===== src/rtl/draining_pkg.sv =====
// Shared BCD types and helpers for the draining unit counter.
package draining_pkg;

    localparam int BCD_W = 4;
    localparam logic [BCD_W-1:0] BCD_MAX = 4'd9;

    typedef logic [BCD_W-1:0] bcd_t;

    function automatic logic bcd_valid(bcd_t d);
        return d <= BCD_MAX;
    endfunction

endpackage


===== src/rtl/draining_unit_counter_digit.sv =====
// One BCD down-counting digit: load, decrement, 0 -> 9 with borrow out.
module bcd_down_digit
    import draining_pkg::*;
(
    input  logic clk,
    input  logic reset_n,
    input  logic load,
    input  bcd_t load_digit,
    input  logic dec_in,
    output bcd_t digit,
    output logic borrow_out
);

    bcd_t digit_q;
    bcd_t digit_d;

    always_comb begin
        digit_d = digit_q;
        if (load) begin
            digit_d = load_digit;
        end else if (dec_in) begin
            digit_d = (digit_q == 4'd0) ? BCD_MAX : digit_q - 4'd1;
        end
    end

    always_ff @(posedge clk) begin
        if (!reset_n) begin
            digit_q <= 4'd0;
        end else begin
            digit_q <= digit_d;
        end
    end

    assign digit      = digit_q;
    assign borrow_out = dec_in & (digit_q == 4'd0);

endmodule


===== src/rtl/draining_unit_counter.sv =====
// BCD down-counter of drained volume with pulse synchronizer and empty flag.
// Define DRAINING_WRAP_EN to wrap 0 -> all nines instead of saturating.
module draining_unit_counter
    import draining_pkg::*;
#(
    parameter int DIGITS      = 2,
    parameter int SYNC_STAGES = 2
) (
    input  logic                  clk,
    input  logic                  reset_n,
    input  logic                  pulse,
    input  logic                  load,
    input  logic [4*DIGITS-1:0]   load_value,
    output logic [4*DIGITS-1:0]   count,
    output logic                  empty,
    output logic                  borrow,
    output logic                  load_error
);

    localparam logic [4*DIGITS-1:0] ONE = (4*DIGITS)'(1);

    logic [SYNC_STAGES-1:0] sync_q, sync_d;
    logic edge_q, edge_d;
    logic dec_q, dec_d;
    logic empty_q, empty_d;
    logic borrow_q, borrow_d;
    logic load_error_q, load_error_d;

    logic load_valid;
    logic load_ok;
    logic dec_eff;
    logic dec_digits;
    logic zero;
    logic [DIGITS:0] chain;

    always_comb begin
        load_valid = 1'b1;
        for (int i = 0; i < DIGITS; i++) begin
            if (!bcd_valid(load_value[i*BCD_W +: BCD_W])) begin
                load_valid = 1'b0;
            end
        end
    end

    assign load_ok = load & load_valid;
    assign zero    = (count == '0);
    // A strobe arriving with any load (accepted or not) is dropped.
    assign dec_eff = dec_q & ~load;

`ifdef DRAINING_WRAP_EN
    assign dec_digits = dec_eff;
`else
    assign dec_digits = dec_eff & ~zero;
`endif

    assign chain[0] = dec_digits;

    for (genvar g = 0; g < DIGITS; g++) begin : g_digit
        bcd_down_digit u_digit (
            .clk        (clk),
            .reset_n    (reset_n),
            .load       (load_ok),
            .load_digit (load_value[g*BCD_W +: BCD_W]),
            .dec_in     (chain[g]),
            .digit      (count[g*BCD_W +: BCD_W]),
            .borrow_out (chain[g+1])
        );
    end

    always_comb begin
        sync_d       = {sync_q[SYNC_STAGES-2:0], pulse};
        edge_d       = sync_q[SYNC_STAGES-1];
        dec_d        = sync_q[SYNC_STAGES-1] & ~edge_q;
        borrow_d     = (dec_eff & zero) | chain[DIGITS];
        load_error_d = load & ~load_valid;
        if (load_ok) begin
            empty_d = (load_value == '0);
        end else if (dec_digits) begin
            empty_d = (count == ONE);
        end else begin
            empty_d = zero;
        end
    end

    always_ff @(posedge clk) begin
        if (!reset_n) begin
            sync_q       <= '1;
            edge_q       <= 1'b1;
            dec_q        <= 1'b0;
            empty_q      <= 1'b1;
            borrow_q     <= 1'b0;
            load_error_q <= 1'b0;
        end else begin
            sync_q       <= sync_d;
            edge_q       <= edge_d;
            dec_q        <= dec_d;
            empty_q      <= empty_d;
            borrow_q     <= borrow_d;
            load_error_q <= load_error_d;
        end
    end

    assign empty      = empty_q;
    assign borrow     = borrow_q;
    assign load_error = load_error_q;

endmodule

===== config.mk =====
export PLATFORM = ihp-sg13g2
export DESIGN_NAME = draining_unit_counter
export DESIGN_NICKNAME = d
export VERILOG_FILES = /design/src/rtl/draining_pkg.sv /design/src/rtl/draining_unit_counter_digit.sv /design/src/rtl/draining_unit_counter.sv
export SDC_FILE = /design/constraint.sdc
export NUM_CORES = 1
export LEC_CHECK = 0
export BUFFER_PORTS_ARGS = -buffer_cell sg13g2_buf_2
export CORE_AREA = 18 18 81 84
export DETAILED_ROUTE_END_ITERATION = 10
export DIE_AREA = 0 0 99 102
export MAX_ROUTING_LAYER = Metal4
export SKIP_CTS_REPAIR_TIMING = 1
export SYNTH_ARGS = -nofsm -noshare
export SYNTH_HDL_FRONTEND = slang
export SYNTH_SLANG_ARGS = --single-unit

===== constraint.sdc =====
create_clock -name clk -period 1.9 [get_ports clk]
set_clock_uncertainty 0.2 [all_clocks]
set_input_delay 0.19 -clock clk [delete_from_list [all_inputs] [get_ports clk]]
set_output_delay 0.19 -clock clk [all_outputs]
set_load 0.05 [all_outputs]

==> metrics.md <==
| Metric | Value |
|---|---|
| Vias per std cell | `5.48` |
| Sequential fraction of the synthesis area | `50.1%` |
| Seq pwr share | `66.8%` |
| Setup violators final | `0` |
| Antenna violations before repair | `0` |
| FP Rows | `17` |
| Final nets | `147` |
| Total CTS buffers | `5` |
| CTS tree | `built` |
| Post-route clock period utilization | `72.8%` |
| Layout overhead on the synthesized area | `28.0%` |
| DR pass1 iterations | `4` |
| GP Congestion | `0.579` |
| Wire length per cell | `21.2 um` |
| TNS Setup | `0 ns` |
| Tapcells | `0` |
| Post-synthesis simple-gate area fraction | `29.0%` |
| Logic pwr share | `15.2%` |
| Syn. warnings | `1` |
| Initial DRC count | `71` |
| CP Launch Type | `primary input` |
| Routed vias | `734` |
| Net Sw Frac | `20.8%` |
| Yosys reg bits | `15` |
| # IOs | `23` |
| CP endpoint kind | `flop` |
| H-tree depth | `2` |
| Leak Pwr | `141 nW` |
| Fin util | `46.8%` |
| DP HPWL | `2.24 mm` |
| CP max stage delay | `0.36 ns` |
| CORE AREA | `4010 sq um` |
| Max VDD drop | `1360 uV` |
| Run status | `finished, final reports clean` |
| GR Overflow Total | `0` |
| Synth unique cells | `27` |
| Post-synthesis compound-gate area fraction | `15.5%` |
| First-pass GRT wire length | `4.54 mm` |
| RSZ-0062 raised after global routing | `false` |
| Hold Path Class | `in -> reg` |
| DRC errors left | `0` |
| # port buffers | `22` |
| Post-Syn Area | `1470 sq um` |
| ANT cells | `0` |
| CTS Root Cell | `buf_2` |
| Drt total wl | `2.84 mm` |
| Clk Latency, worst-skew pair | `0.18 ns` |
| WS Path Type | `in -> reg` |
| Max-fanout violation count | `0` |
| Critical path, cell by cell | `dlygate4sd3_1 -> buf_2 -> nand2b_2 -> nor4_1 -> a21oi_1 -> a21oi_2` |
| Worst EP required | `1.76 ns` |
| Worst Tran Pin Value | `0.250 ns` |
| Share of cells above drive strength 1 | `26.9%` |
| Max Fclk | `723 MHz` |
| Final hold viol count | `0` |
| Post-synthesis mux area share | `0%` |
| Worst EP arrival | `1.24 ns` |
| Initial core utilization | `36.6%` |
| Clock sink total | `15` |
| Clock power share | `18.0%` |
| CTS Buffer Depth | `2` |
| Max Cap Violations | `0` |
| Power Density | `358 nW/um^2` |
| Worst Path Max Fanout | `6` |
| Die Wd | `99 um` |
| Tmin final | `1.38 ns` |
| Final ANT Viol Nets | `0` |
| Xor/xnor share of the synthesized area | `0%` |
| Slew headroom | `90.0%` |
| Vias in the first global route | `746` |
| Gr usage total | `6.02%` |
| Largest net degree at the start of global routing | `9` |
| Synth Area per Inst | `16.9 sq um` |
| Max-slew violations | `0` |
| Clock transition at the registers of the reported paths | `0.04 ns` |
| Largest family of logic cells by synthesized area | `simple AND/OR/NAND/NOR gates` |
| Switching power | `139 uW` |
| Die height | `102 um` |
| Cells after synthesis | `87` |
| Die area | `10100 sq um` |
| Internal cell power | `532 uW` |
| Slowest CP cell | `dlygate4sd3_1` |
cell families after synthesis:
kind of cell / Yosys count
other: 1
flip-flops: 15
AND/OR/NAND/NOR: 40
buffers and inverters: 7
AO/OA/AOI/OAI: 24
final timing paths:
path	startpoint	to	slack, ns	cells after the start
max	load	g_digit[0].u_digit.digit[2]$_SDFFE_PN0P_	0.52	6
min	load_value[0]	g_digit[0].u_digit.digit[0]$_SDFFE_PN0P_	0.03	3
max reg2reg	g_digit[1].u_digit.digit[0]$_SDFFE_PN0P_	empty$_SDFF_PN1_	0.73	4
min reg2reg	edge_q$_SDFF_PN1_	dec_q$_SDFF_PN0_	0.04	1
cells in the final DEF (no fill, tap or decap), drive strengths merged:
master       instances
a21oi               11
a22oi                2
and2                 1
and3                 1
buf                 30
dfrbpq              15
dlygate4sd3          5
inv                  5
nand2                5
nand2b               4
nand3                7
nand3b               2
nor2                 4
nor2b                1
nor3                 5
nor4                 7
o21ai               11
or2                  2
or3                  1
tiehi               15
flip-flops by register name, indices dropped and copies added (netlist names):
signal                 flops
load_error                 1
edge_q                     1
empty                      1
borrow                     1
dec_q                      1
sync_q                     2
g_digit.u_digit.digit      8
metrics by stage:
step                setup WS [ns]  cell area [sq um]  instances  total power, mW  hold WS [ns]
global route                0.480               1880        134            0.705        0.0113
finish                      0.516               1880        134            0.671        0.0345
CTS                         0.725               1790        129            0.671       -0.0469
detailed placement          0.645               1740        123            0.549        0.0358
floorplan                   0.721               1570        101            0.521        0.0212
global placement            0.656               1740        123            0.548        0.0328
power groups by stage:
stage	sequential, mW	clock (mW)	combinational, mW
after floorplan	0.474	0	0.0463
after global placement	0.453	0	0.0950
after detailed placement	0.454	0	0.0951
after CTS	0.448	0.127	0.0956
after global routing	0.449	0.145	0.111
final	0.448	0.121	0.102
area by class of cell:
class	instances	area, sq um
Inverter	4	27.2
Clock inverter	1	5.44
Tie cell	15	109
Clock buffer	5	45.4
Fill cell	252	2130
Multi-Input combinational cell	64	651
Sequential cell	15	735
Timing Repair Buffer	30	303
per-layer routing:
metal	global-route usage (%)	wire, um	vias up
Metal2	11.0	1560	302
Metal5	-	0	-
Metal3	6.84	1170	26
Metal4	0	105	0
Metal1	-	-	406
worst max-delay path: cells and delay by family:
kind	cells	cell delay, ns
compound gates	2	0.19
buf+inv	2	0.46
simple gates	2	0.41
synthesized netlist by cell type:
library cell,count,area [sq um]
and3_1,1,12.7
or2_1,1,9.07
nand2_1,5,36.3
buf_4,1,14.5
nand3_1,7,63.5
dfrbpq_1,15,735
a21oi_2,1,14.5
nand3b_1,2,25.4
nand2b_1,3,27.2
a21oi_1,10,90.7
or2_2,1,10.9
nor4_1,4,43.5
nor2b_2,1,12.7
buf_8,1,23.6
buf_1,1,7.26
tiehi,1,7.26
nor4_2,3,65.3
nor2_1,4,29.0
and2_1,1,9.07
nor3_1,4,36.3
inv_4,1,10.9
a22oi_1,2,21.7
inv_1,3,16.3
nor3_2,1,16.3
or3_1,1,12.7
nand2b_2,1,14.5
o21ai_1,11,99.8
Note: power is estimated with default switching activity, not from simulation.
